Note: the PDK is modified. The flow below ran on ASAP7 with modified .lib files, in which the cells' delays, pin capacitances and power were randomly rescaled. The results are therefore not those of the original ASAP7. The other PDK files (.lef, .gds, wire RC) are unchanged.

`config.mk`:
```
export PLATFORM = asap7
export DESIGN_NAME = hlsm_launcher
export DESIGN_NICKNAME = d
export VERILOG_FILES = /design/src/rtl/hlsm_launcher.sv
export SDC_FILE = /design/constraint.sdc
export NUM_CORES = 1
export LEC_CHECK = 0
export ABC_CLOCK_PERIOD_IN_PS = 190
export BC_NLDM_LIB_FILES = /design/modified/asap7sc7p5t_AO_RVT_FF_nldm_211120.lib /design/modified/asap7sc7p5t_INVBUF_RVT_FF_nldm_220122.lib /design/modified/asap7sc7p5t_OA_RVT_FF_nldm_211120.lib /design/modified/asap7sc7p5t_SIMPLE_RVT_FF_nldm_211120.lib /design/modified/asap7sc7p5t_SEQ_RVT_FF_nldm_220123.lib
export BUFFER_PORTS_ARGS = -buffer_cell BUFx2_ASAP7_75t_R
export CORE_MARGIN = 1.2
export CORE_UTILIZATION = 45
export CORNER = BC
export CTS_CLUSTER_DIAMETER = 50
export DETAILED_ROUTE_END_ITERATION = 8
export HOLD_SLACK_MARGIN = 15.0
export PLACE_DENSITY = 0.81
export SLEW_MARGIN = 20
export SYNTH_ARGS = -nofsm -noshare
export SYNTH_HDL_FRONTEND = slang
export SYNTH_SLANG_ARGS = --single-unit
```
`constraint.sdc`:
```
# times in ps, capacitances in fF
create_clock -name Clk -period 190 [get_ports Clk]
set_input_delay 19 -clock Clk [delete_from_list [all_inputs] [get_ports Clk]]
set_output_delay 19 -clock Clk [all_outputs]
set_load 2 [all_outputs]
```
`src/rtl/hlsm_launcher.sv`:
```
// Launcher that hands one operand triple to a downstream HLSM, waits for CEnd and presents the results.
// Optional watchdog on the WAIT state is enabled with `define HLSM_LAUNCH_TIMEOUT_EN.
module hlsm_launcher #(
    parameter int DATA_W  = 32,
    parameter int TIMEOUT = 64
) (
    input  logic              Clk,
    input  logic              Rst,
    input  logic              in_valid,
    output logic              in_ready,
    input  logic [DATA_W-1:0] in_a,
    input  logic [DATA_W-1:0] in_b,
    input  logic [DATA_W-1:0] in_c,
    output logic [DATA_W-1:0] a,
    output logic [DATA_W-1:0] b,
    output logic [DATA_W-1:0] c,
    output logic              CStart,
    input  logic              CEnd,
    input  logic [DATA_W-1:0] z_in,
    input  logic [DATA_W-1:0] x_in,
    output logic              out_valid,
    input  logic              out_ready,
    output logic [DATA_W-1:0] out_z,
    output logic [DATA_W-1:0] out_x,
    output logic              Error,
    input  logic              ErrorRst
);

    localparam int CNT_W = $clog2(TIMEOUT + 1);

    typedef enum logic [2:0] {
        S_IDLE,
        S_LAUNCH,
        S_WAIT,
        S_HOLD,
        S_ERR
    } state_e;

    state_e              state_q, state_d;
    logic [CNT_W-1:0]    cnt_q, cnt_d;
    logic [DATA_W-1:0]   a_q, a_d, b_q, b_d, c_q, c_d;
    logic [DATA_W-1:0]   z_q, z_d, x_q, x_d;
    logic                accept;

    assign accept = in_valid && (state_q == S_IDLE);

    // NOTE: every signal gets its hold value first, so no path through the case leaves one unassigned (no latches).
    always_comb begin
        state_d = state_q;
        cnt_d   = cnt_q;
        a_d     = a_q;
        b_d     = b_q;
        c_d     = c_q;
        z_d     = z_q;
        x_d     = x_q;
        case (state_q)
            S_IDLE: begin
                if (accept) begin
                    a_d     = in_a;
                    b_d     = in_b;
                    c_d     = in_c;
                    state_d = S_LAUNCH;
                end
            end
            S_LAUNCH: begin
                cnt_d   = '0;
                state_d = S_WAIT;
            end
            S_WAIT: begin
                // CEnd wins over an expiring watchdog in the same cycle.
                if (CEnd) begin
                    z_d     = z_in;
                    x_d     = x_in;
                    state_d = S_HOLD;
                end else begin
                    if (cnt_q != CNT_W'(TIMEOUT)) cnt_d = cnt_q + 1'b1;
`ifdef HLSM_LAUNCH_TIMEOUT_EN
                    if (cnt_q == CNT_W'(TIMEOUT - 1)) state_d = S_ERR;
`endif
                end
            end
            S_HOLD: begin
                if (out_ready) state_d = S_IDLE;
            end
            S_ERR: begin
`ifdef HLSM_LAUNCH_TIMEOUT_EN
                if (ErrorRst) state_d = S_IDLE;
`else
                state_d = S_IDLE;
`endif
            end
            default: state_d = S_IDLE;
        endcase
    end

    // NOTE: sequential state uses non-blocking assignments; the data registers are reset too so a/b/c and
    // out_z/out_x read as zero after Rst.
    always_ff @(posedge Clk) begin
        if (Rst) begin
            state_q <= S_IDLE;
            cnt_q   <= '0;
            a_q     <= '0;
            b_q     <= '0;
            c_q     <= '0;
            z_q     <= '0;
            x_q     <= '0;
        end else begin
            state_q <= state_d;
            cnt_q   <= cnt_d;
            a_q     <= a_d;
            b_q     <= b_d;
            c_q     <= c_d;
            z_q     <= z_d;
            x_q     <= x_d;
        end
    end

    assign in_ready  = (state_q == S_IDLE);
    assign CStart    = (state_q == S_LAUNCH);
    assign out_valid = (state_q == S_HOLD);
    assign a         = a_q;
    assign b         = b_q;
    assign c         = c_q;
    assign out_z     = z_q;
    assign out_x     = x_q;

`ifdef HLSM_LAUNCH_TIMEOUT_EN
    // ERR is only left through ErrorRst, so the flag is sticky by construction.
    assign Error = (state_q == S_ERR);
`else
    logic unused_error_rst;
    assign unused_error_rst = ErrorRst;
    assign Error            = 1'b0;
`endif

endmodule

```
`asap7_excerpts/config.mk`:
```
# Excerpt of asap7/config.mk
# The design's config.mk overrides what is set with ?=.
export DONT_USE_CELLS          = *x1p*_ASAP7* *xp*_ASAP7*
export DONT_USE_CELLS          += SDF* ICG*
export IO_PLACER_H             ?= M4
export IO_PLACER_V             ?= M5
export PLACE_DENSITY ?= 0.60
export MIN_ROUTING_LAYER       ?= M2
export MIN_CLK_ROUTING_LAYER   ?= M4
export MAX_ROUTING_LAYER       ?= M7
```
`asap7_excerpts/tech.lef`:
```
# Excerpt of asap7/lef/asap7_tech_1x_201209.lef
LAYER M1
  TYPE ROUTING ;
  DIRECTION VERTICAL ;
  PITCH 0.036 ;
  WIDTH 0.018 ;
END M1
LAYER M2
  TYPE ROUTING ;
  DIRECTION HORIZONTAL ;
  WIDTH 0.018 ;
  PITCH 0.045 0.036 ;
END M2
LAYER M3
  TYPE ROUTING ;
  DIRECTION VERTICAL ;
  PITCH 0.036 ;
  WIDTH 0.018 ;
END M3
LAYER M4
  TYPE ROUTING ;
  DIRECTION HORIZONTAL ;
  PITCH 0.048 ;
  WIDTH 0.024 ;
END M4
LAYER M5
  TYPE ROUTING ;
  DIRECTION VERTICAL ;
  PITCH 0.048 ;
  WIDTH 0.024 ;
END M5
LAYER M6
  TYPE ROUTING ;
  DIRECTION HORIZONTAL ;
  PITCH 0.064 ;
  WIDTH 0.032 ;
END M6
LAYER M7
  TYPE ROUTING ;
  DIRECTION VERTICAL ;
  PITCH 0.064 ;
  WIDTH 0.032 ;
  TYPE ROUTING ;
  DIRECTION VERTICAL ;
END M7
# Excerpt of asap7/lef/asap7sc7p5t_28_R_1x_220121a.lef
SITE asap7sc7p5t
  CLASS CORE ;
  SIZE 0.054 BY 0.270 ;
END asap7sc7p5t
```
`asap7_excerpts/setRC.tcl`:
```
# Excerpt of asap7/setRC.tcl
# kohm/um and fF/um, for estimates until the routed wires are extracted.
set_layer_rc -layer M2 -resistance 4.62311E-02 -capacitance 1.84542E-01
set_layer_rc -layer M3 -resistance 3.63251E-02 -capacitance 1.53955E-01
set_layer_rc -layer M4 -resistance 2.03083E-02 -capacitance 1.89434E-01
set_layer_rc -layer M5 -resistance 1.93005E-02 -capacitance 1.71593E-01
set_layer_rc -layer M6 -resistance 1.18619E-02 -capacitance 1.76146E-01
set_layer_rc -layer M7 -resistance 1.25311E-02 -capacitance 1.47030E-01
set_wire_rc -signal -resistance 3.23151E-02 -capacitance 1.73323E-01
set_wire_rc -clock -resistance 5.13971E-02 -capacitance 1.44549E-01
```
`asap7_excerpts/modified/cells.lib`:
```
/* Modified .lib (not the original ASAP7 values) */
/* Excerpt of the modified library that the flow read. Cells: for some kinds of gate, the type with
   the most total area after synthesis. Some cells of the worst setup path after synthesis are
   included. Delay tables are given for some arcs of that path, cut to the rows and columns near its
   slews and loads. The other tables are samples, cut to their first index points. All files have
   the units and conditions of the first. Everything else is left out. */
/* /design/modified/asap7sc7p5t_AO_RVT_FF_nldm_211120.lib (modified) */
library (asap7sc7p5t_AO_RVT_FF_nldm_211120) {
  delay_model : table_lookup;
  capacitive_load_unit (1,ff);
  leakage_power_unit : "1pW";
  time_unit : "1ps";
  voltage_unit : "1V";
  nom_voltage : 0.77;
  lu_table_template (delay_template_7x7_x1) {
    variable_1 : input_net_transition;
    variable_2 : total_output_net_capacitance;
  }
  cell (AO21x1_ASAP7_75t_R) {
    area : 0.08748;
    leakage_power () {
      value : 114.001;
    }
    pin (Y) {
      direction : output;
      function : "(A1 * A2) + (B)";
      timing () {
        related_pin : "A1";
        timing_sense : positive_unate;
        timing_type : combinational;
        cell_rise (delay_template_7x7_x1) {
          index_1 ("5, 10");
          index_2 ("0.72, 1.44");
          values ( \
            "15.1358, 17.928", \
            "16.2135, 19.0103" \
          );
        }
      }
    }
    pin (A1) {
      direction : input;
      capacitance : 0.551807;
    }
    pin (A2) {
      direction : input;
      capacitance : 0.564414;
    }
    pin (B) {
      direction : input;
      capacitance : 0.564672;
    }
  }
}
/* /design/modified/asap7sc7p5t_INVBUF_RVT_FF_nldm_220122.lib (modified) */
library (asap7sc7p5t_INVBUF_RVT_FF_nldm_211120) {
  lu_table_template (delay_template_7x7_x1) {
    variable_1 : input_net_transition;
    variable_2 : total_output_net_capacitance;
  }
  cell (BUFx2_ASAP7_75t_R) {
    area : 0.0729;
    leakage_power () {
      value : 73.062;
    }
    pin (Y) {
      direction : output;
      function : "A";
      timing () {
        related_pin : "A";
        timing_sense : positive_unate;
        timing_type : combinational;
        cell_rise (delay_template_7x7_x1) {
          index_1 ("10, 20, 40");
          index_2 ("2.88, 5.76");
          values ( \
            "22.1869, 27.6447", \
            "25.8023, 31.2462", \
            "30.8347, 36.2966" \
          );
        }
      }
    }
    pin (A) {
      direction : input;
      capacitance : 0.600124;
    }
  }
  cell (INVx1_ASAP7_75t_R) {
    area : 0.04374;
    leakage_power () {
      value : 39.7918;
    }
    pin (Y) {
      direction : output;
      function : "!A";
      timing () {
        related_pin : "A";
        timing_sense : negative_unate;
        timing_type : combinational;
        cell_rise (delay_template_7x7_x1) {
          index_1 ("5, 10");
          index_2 ("0.72, 1.44");
          values ( \
            "4.83918, 6.67921", \
            "6.21629, 8.24607" \
          );
        }
      }
    }
    pin (A) {
      direction : input;
      capacitance : 0.704227;
    }
  }
}
/* /design/modified/asap7sc7p5t_OA_RVT_FF_nldm_211120.lib (modified) */
library (asap7sc7p5t_OA_RVT_FF_nldm_211120) {
  lu_table_template (delay_template_7x7_x1) {
    variable_1 : input_net_transition;
    variable_2 : total_output_net_capacitance;
  }
  power_lut_template (power_template_7x7_x1) {
    variable_1 : input_transition_time;
    variable_2 : total_output_net_capacitance;
  }
  cell (OA211x2_ASAP7_75t_R) {
    area : 0.11664;
    leakage_power () {
      value : 123.054;
    }
    pin (Y) {
      direction : output;
      function : "(A1 * B * C) + (A2 * B * C)";
      timing () {
        related_pin : "A2";
        timing_sense : positive_unate;
        timing_type : combinational;
        cell_rise (delay_template_7x7_x1) {
          index_1 ("20, 40");
          index_2 ("1.44, 2.88");
          values ( \
            "24.0926, 27.076", \
            "28.4675, 31.5263" \
          );
        }
      }
      internal_power () {
        related_pin : "C";
        when : "(!A1 * A2 * B)";
        rise_power (power_template_7x7_x1) {
          index_1 ("5, 10, 20");
          index_2 ("1.44, 2.88, 5.76");
          values ( \
            "0.147541, 0.151398, 0.157335", \
            "0.146173, 0.1499, 0.155887", \
            "0.144475, 0.147623, 0.149459" \
          );
        }
      }
    }
    pin (A1) {
      direction : input;
      capacitance : 0.546578;
    }
    pin (A2) {
      direction : input;
      capacitance : 0.576123;
    }
    pin (B) {
      direction : input;
      capacitance : 0.441387;
    }
    pin (C) {
      direction : input;
      capacitance : 0.451734;
    }
  }
}
/* /design/modified/asap7sc7p5t_SIMPLE_RVT_FF_nldm_211120.lib (modified) */
library (asap7sc7p5t_SIMPLE_RVT_FF_nldm_250407) {
  lu_table_template (delay_template_7x7) {
    variable_1 : input_net_transition;
    variable_2 : total_output_net_capacitance;
  }
  power_lut_template (power_template_7x7) {
    variable_1 : input_transition_time;
    variable_2 : total_output_net_capacitance;
  }
  cell (AND5x1_ASAP7_75t_R) {
    area : 0.11664;
    cell_leakage_power : 72.8274;
    leakage_power () {
      value : 72.8274;
    }
    pin (Y) {
      direction : output;
      function : "(A * B * C * D * E)";
      timing () {
        related_pin : "A";
        timing_sense : positive_unate;
        timing_type : combinational;
        cell_rise (delay_template_7x7) {
          index_1 ("5, 10");
          index_2 ("5.76, 11.52");
          values ( \
            "51.8435, 73.1937", \
            "53.3868, 74.7219" \
          );
        }
      }
    }
    pin (A) {
      direction : input;
      capacitance : 0.548808;
    }
    pin (B) {
      direction : input;
      capacitance : 0.505408;
    }
    pin (C) {
      direction : input;
      capacitance : 0.504037;
    }
    pin (D) {
      direction : input;
      capacitance : 0.503725;
    }
    pin (E) {
      direction : input;
      capacitance : 0.543593;
    }
  }
  cell (NAND2x1_ASAP7_75t_R) {
    area : 0.08748;
    cell_leakage_power : 66.4507;
    leakage_power () {
      value : 66.4507;
    }
    pin (Y) {
      direction : output;
      function : "(!A) + (!B)";
      internal_power () {
        related_pin : "B";
        rise_power (power_template_7x7) {
          index_1 ("5, 10");
          index_2 ("0.72, 1.44, 2.88");
          values ( \
            "0.139856, 0.152907, 0.16485", \
            "0.127557, 0.13888, 0.152052" \
          );
        }
      }
    }
    pin (A) {
      direction : input;
      capacitance : 0.917133;
    }
    pin (B) {
      direction : input;
      capacitance : 0.918467;
    }
  }
  cell (NAND3x2_ASAP7_75t_R) {
    area : 0.2916;
    pin (Y) {
      direction : output;
      function : "(!A) + (!B) + (!C)";
      timing () {
        related_pin : "B";
        timing_sense : negative_unate;
        timing_type : combinational;
        cell_rise (delay_template_7x7) {
          index_1 ("20, 40");
          index_2 ("1.44, 2.88, 5.76");
          values ( \
            "22.5755, 26.3128, 32.8685", \
            "29.9738, 34.7491, 42.9258" \
          );
        }
      }
    }
    pin (A) {
      direction : input;
      capacitance : 2.45743;
    }
    pin (B) {
      direction : input;
      capacitance : 2.3978;
    }
    pin (C) {
      direction : input;
      capacitance : 2.22471;
    }
  }
  cell (NOR2x1_ASAP7_75t_R) {
    area : 0.08748;
    cell_leakage_power : 62.3871;
    leakage_power () {
      value : 62.3871;
    }
    pin (Y) {
      direction : output;
      function : "(!A * !B)";
      timing () {
        related_pin : "A";
        timing_sense : negative_unate;
        timing_type : combinational;
        cell_rise (delay_template_7x7) {
          index_1 ("5, 10");
          index_2 ("0.72, 1.44");
          values ( \
            "7.96274, 10.1797", \
            "9.39302, 11.6807" \
          );
        }
      }
    }
    pin (A) {
      direction : input;
      capacitance : 1.08944;
    }
    pin (B) {
      direction : input;
      capacitance : 1.10419;
    }
  }
  cell (OR3x1_ASAP7_75t_R) {
    area : 0.08748;
    cell_leakage_power : 83.7277;
    leakage_power () {
      value : 83.7277;
    }
    pin (Y) {
      direction : output;
      function : "(A) + (B) + (C)";
      timing () {
        related_pin : "A";
        timing_sense : positive_unate;
        timing_type : combinational;
        cell_rise (delay_template_7x7) {
          index_1 ("5, 10");
          index_2 ("0.72, 1.44");
          values ( \
            "12.9812, 15.6859", \
            "14.8099, 17.518" \
          );
        }
      }
    }
    pin (A) {
      direction : input;
      capacitance : 0.607936;
    }
    pin (B) {
      direction : input;
      capacitance : 0.570264;
    }
    pin (C) {
      direction : input;
      capacitance : 0.601029;
    }
  }
  cell (TIELOx1_ASAP7_75t_R) {
    area : 0.04374;
    cell_leakage_power : 2.07838;
    leakage_power () {
      value : 2.07838;
    }
    pin (L) {
      direction : output;
      function : "0";
    }
  }
}
/* /design/modified/asap7sc7p5t_SEQ_RVT_FF_nldm_220123.lib (modified) */
library (asap7sc7p5t_SEQ_RVT_FF_nldm_220123) {
  lu_table_template (delay_template_7x7) {
    variable_1 : input_net_transition;
    variable_2 : total_output_net_capacitance;
  }
  power_lut_template (passive_power_template_7x1) {
    variable_1 : input_transition_time;
  }
  cell (DFFHQNx1_ASAP7_75t_R) {
    area : 0.2916;
    leakage_power () {
      value : 213.991;
    }
    pin (QN) {
      direction : output;
      function : "IQN";
      timing () {
        related_pin : "CLK";
        timing_sense : non_unate;
        timing_type : rising_edge;
        cell_fall (delay_template_7x7) {
          index_1 ("5, 10");
          index_2 ("1.44, 2.88, 5.76");
          values ( \
            "33.9995, 39.4872, 47.9042", \
            "35.4512, 40.9402, 49.3563" \
          );
        }
      }
    }
    pin (CLK) {
      direction : input;
      capacitance : 0.433268;
      internal_power () {
        when : "(!D * !QN)";
        fall_power (passive_power_template_7x1) {
          index_1 ("5, 10");
          values ( \
            "0.445262, 0.441668" \
          );
        }
      }
    }
    pin (D) {
      direction : input;
      capacitance : 0.51572;
    }
    ff (IQN,IQNN) {
      clocked_on : "CLK";
      next_state : "!D";
    }
  }
}
```
Results with the modified .lib:
==> Use of the excerpt's cells after synthesis <==
{ "synth_cells_by_type": {"columns": ["lib_cell", "count", "total_area_um2"], "rows": [
  ["DFFHQNx1", 162, 47.239],
  ["OA211x2", 96, 11.197],
  ["NAND2x1", 98, 8.573],
  ["AND5x1", 64, 7.465],
  ["INVx1", 163, 7.130],
  ["NOR2x1", 66, 5.774],
  ["AO21x1", 64, 5.599],
  ["BUFx2", 46, 3.353],
  ["NAND3x2", 1, 0.292],
  ["OR3x1", 1, 0.087],
  ["TIELOx1", 1, 0.044],
  ["types not in the excerpt (8)", 33, 3.791],
  ["all cells", 795, 100.544]
]} }

==> Cell delays on the worst setup path before layout <==
Ideal clock, no wire load.
{ "synth_path_start": {"path_type": "register -> register", "launch_clk_at_ps": 0.0} }
{ "synth_path_arcs": {"columns": ["lib_cell", "arc", "edge_in_out", "input_slew_ps", "load_cap_fF", "arc_delay_ps", "t_out_ps"], "rows": [
  ["DFFHQNx1", "CLK->QN", "rise->fall", 0.0, 5.55, 45.8, 45.8],
  ["NAND3x2", "B->Y", "fall->rise", 35.4, 4.44, 37.0, 82.8],
  ["BUFx4f", "A->Y", "rise->rise", 41.7, 7.48, 31.7, 114.6],
  ["BUFx2", "A->Y", "rise->rise", 20.2, 5.76, 31.3, 145.9],
  ["OA211x2", "A2->Y", "rise->rise", 26.8, 0.52, 23.6, 169.5]
]} }
{ "synth_path_end": {"t_arrival_ps": 169.5, "t_required_ps": 175.6, "setup_slack_ps": 6.0} }

Results with the modified .lib:
==> flow_summary.ini <==
[outcome]
status = finished with violations
violations = setup timing

[synth]
yosysWarnings = 1
ys_seq_area_frac = 0.470
synth_top_cell_by_area = DFFHQNx1
syn_area_um2 = 101
synth_top_area_share = 0.470
netlist_instances = 795
ys_ff_latch = 162
post-synth-top-count-cell = INVx1
synth-async-reset-ratio = 0
avgSynthCellArea_um2 = 0.126
netlist-cell-type-count = 19
synthFlopType = DFFHQNx1
ys_top_cells_by_area = DFFHQNx1 47%, OA211x2 11%, NAND2x1 8.5%, AND5x1 7.4%, INVx1 7.1%
syn_nets = 961
yosys-top-cells-count = 163 x INVx1, 162 x DFFHQNx1, 98 x NAND2x1, 96 x OA211x2, 66 x NOR2x1

[place]
place_congestion = 0.570
dpl_cell_area_um2 = 126
dp.cells = 1196
post-dp-hpwl_um = 1930
port_buffers = 327

[pwr]
p_leak_nw = 125
p_total_mw = 2.99
p_per_area_mw_per_mm2 = 16500
vdd_drop_max_mv = 6.20

[worst_hold_path]
min-delay-start = in_valid
hold_class = in -> reg

[setup_path]
end_kind = flop
critPathLaunch = state_q[0]$_SDFFE_PP0P_
cp.arrival_ps = 312
rr_startpoint = state_q[0]$_SDFFE_PP0P_
ff2ff_setup_slack_ps = -39
required_ps = 273
path_max_fanout = 8
crit_type = reg -> reg
cp-start-kind = flop

[floorplanning]
fp-row-count = 54
die_x_um = 17.3
core-area_um2 = 217
start_util = 0.463
die_h_um = 17.3
fp.dieArea_um2 = 301
num_io_pins = 330

[finish]
register_area_um2 = 47.2
nFillCells = 635
area_growth_syn_to_layout_pct = 80.5
multiInputGateArea_um2 = 43.1
layoutNonFillerInstCount = 1808
fin_area_um2 = 181
drive_gt1_frac = 0.672
diodes = 0
layout.nets = 1853

[clocking]
cts_buffers = 17
clk_latency_ps = 85
cts_sinks = 162
cts-htree-levels = 4
path_clk_slew_ps = 16
clk_path_buf_depth = 2
cts_tree = built
root_buffer = BUFx4

[timing]
max_freq_mhz = 4370
setup_violations = 126
slew_violations = 0
relSlewSlack = 0.519
hold_viol_final = 0
skew_ps = 4.65
whs_ps = 0.772
rsz0062_at_grt = true
min_period_ps = 229
tightestPinTransition_ps = 154
fin_crit_sh = 1.20
worst_slack_ps = -38.9

[routing]
avgRoutedWirePerCell_um = 2.45
drc = 0
via_per_inst = 6.71
drt_iter0_drc = 192
num_vias = 12100
drt-total-wl_um = 4430
drtAntennaViolNets = 0
dr.pass1.iters = 4

[global_routing]
grt_max_degree = 67
grt.total_usage = 0.123
grt_pass1_vias = 9359
grt_pass1_wl_um = 4790
grt-ovfl-total = 0

[run]
drv_cap = 0
[layout make-up]
| type | instances | area share |
|---|---|---|
| Inverter | 164 | 0.0397 |
| Tie cell | 1 | 0.000241 |
| Clock buffer | 21 | 0.0224 |
| Tap cell | 108 | 0.0174 |
| Multi-Input combinational cell | 394 | 0.238 |
| Sequential cell | 162 | 0.260 |
| Timing Repair Buffer | 947 | 0.417 |
| Clock inverter | 11 | 0.00538 |
[critical path, cell delays in order (launching register included)]
cell	delay (ps)
DFFHQNx1	40
BUFx3	25
NAND3x2	41
BUFx6f	39
BUFx12f	27
NAND2x1	13
OA211x2	30
[repair_timing]
action,in CTS,in global routing
resized for setup,17,126
hold buffers,249,302
setup endpoints to repair,3,129
gates cloned,2,20
endpoints found under the hold margin,162,162
setup buffers,5,3
pin swaps,0,6
[stage by stage]
step                      worst slack, ps  utilization  setup TNS, ps
after floorplan                      6.04            -              0
after global placement             -0.382        0.579         -0.382
after detailed placement            -1.57        0.579          -8.10
after CTS                           -34.0        0.691           -621
after global routing                -43.4        0.835          -3766
final                               -38.9        0.835          -3035
[where the power goes]
part / switching [mW] / internal, mW
registers: 0.105 / 0.880
clock network: 0.514 / 0.466
logic: 0.539 / 0.486
total: 1.16 / 1.83
[sequential cells by signal (all words and copies together), names as in the netlist]
register  flops
a            32
state_q       2
b            32
out_z        32
c            32
out_x        32
[cells by family (layout without fill, tap and decap cells)]
group / count (synthesis) / count (layout) / synth area share
buffers and inverters: 238 / 1143 / 0.137
AND/OR/NAND/NOR: 232 / 232 / 0.222
AO/OA/AOI/OAI: 162 / 162 / 0.170
flip-flops: 162 / 162 / 0.470
other: 1 / 1 / 0.000435
[path summary, 6_finish.rpt]
kind                                           endpoint  cells after the start
worst max-delay path                  c[2]$_SDFFE_PP0P_                      6
worst min-delay path            state_q[0]$_SDFFE_PP0P_                      4
worst max register to register        c[2]$_SDFFE_PP0P_                      6
worst min register to register   out_z[25]$_SDFFE_PP0P_                      2
[cells in the final DEF, fill, tap and decap left out, drive strengths merged]
cell type,count
NAND2,98
NAND3,1
OA211,96
DFFHQN,162
OR3,1
NOR2,66
AND5,64
INV,175
BUF,968
AOI211,1
AND2,2
TIELO,1
AO33,1
AO21,64
[layer usage]
layer | GRT usage | vias up | wire length (um) | share of wire
M5 | 0.0441 | 0 | 290 | 0.065
M3 | 0.240 | 1323 | 2210 | 0.50
M4 | 0.0626 | 266 | 633 | 0.14
M2 | 0.255 | 6154 | 1290 | 0.29
M7 | 0 | - | 0 | 0
M1 | - | 4395 | - | -
M6 | 0 | 0 | 0 | 0
Power figures use the tool's default switching activity.
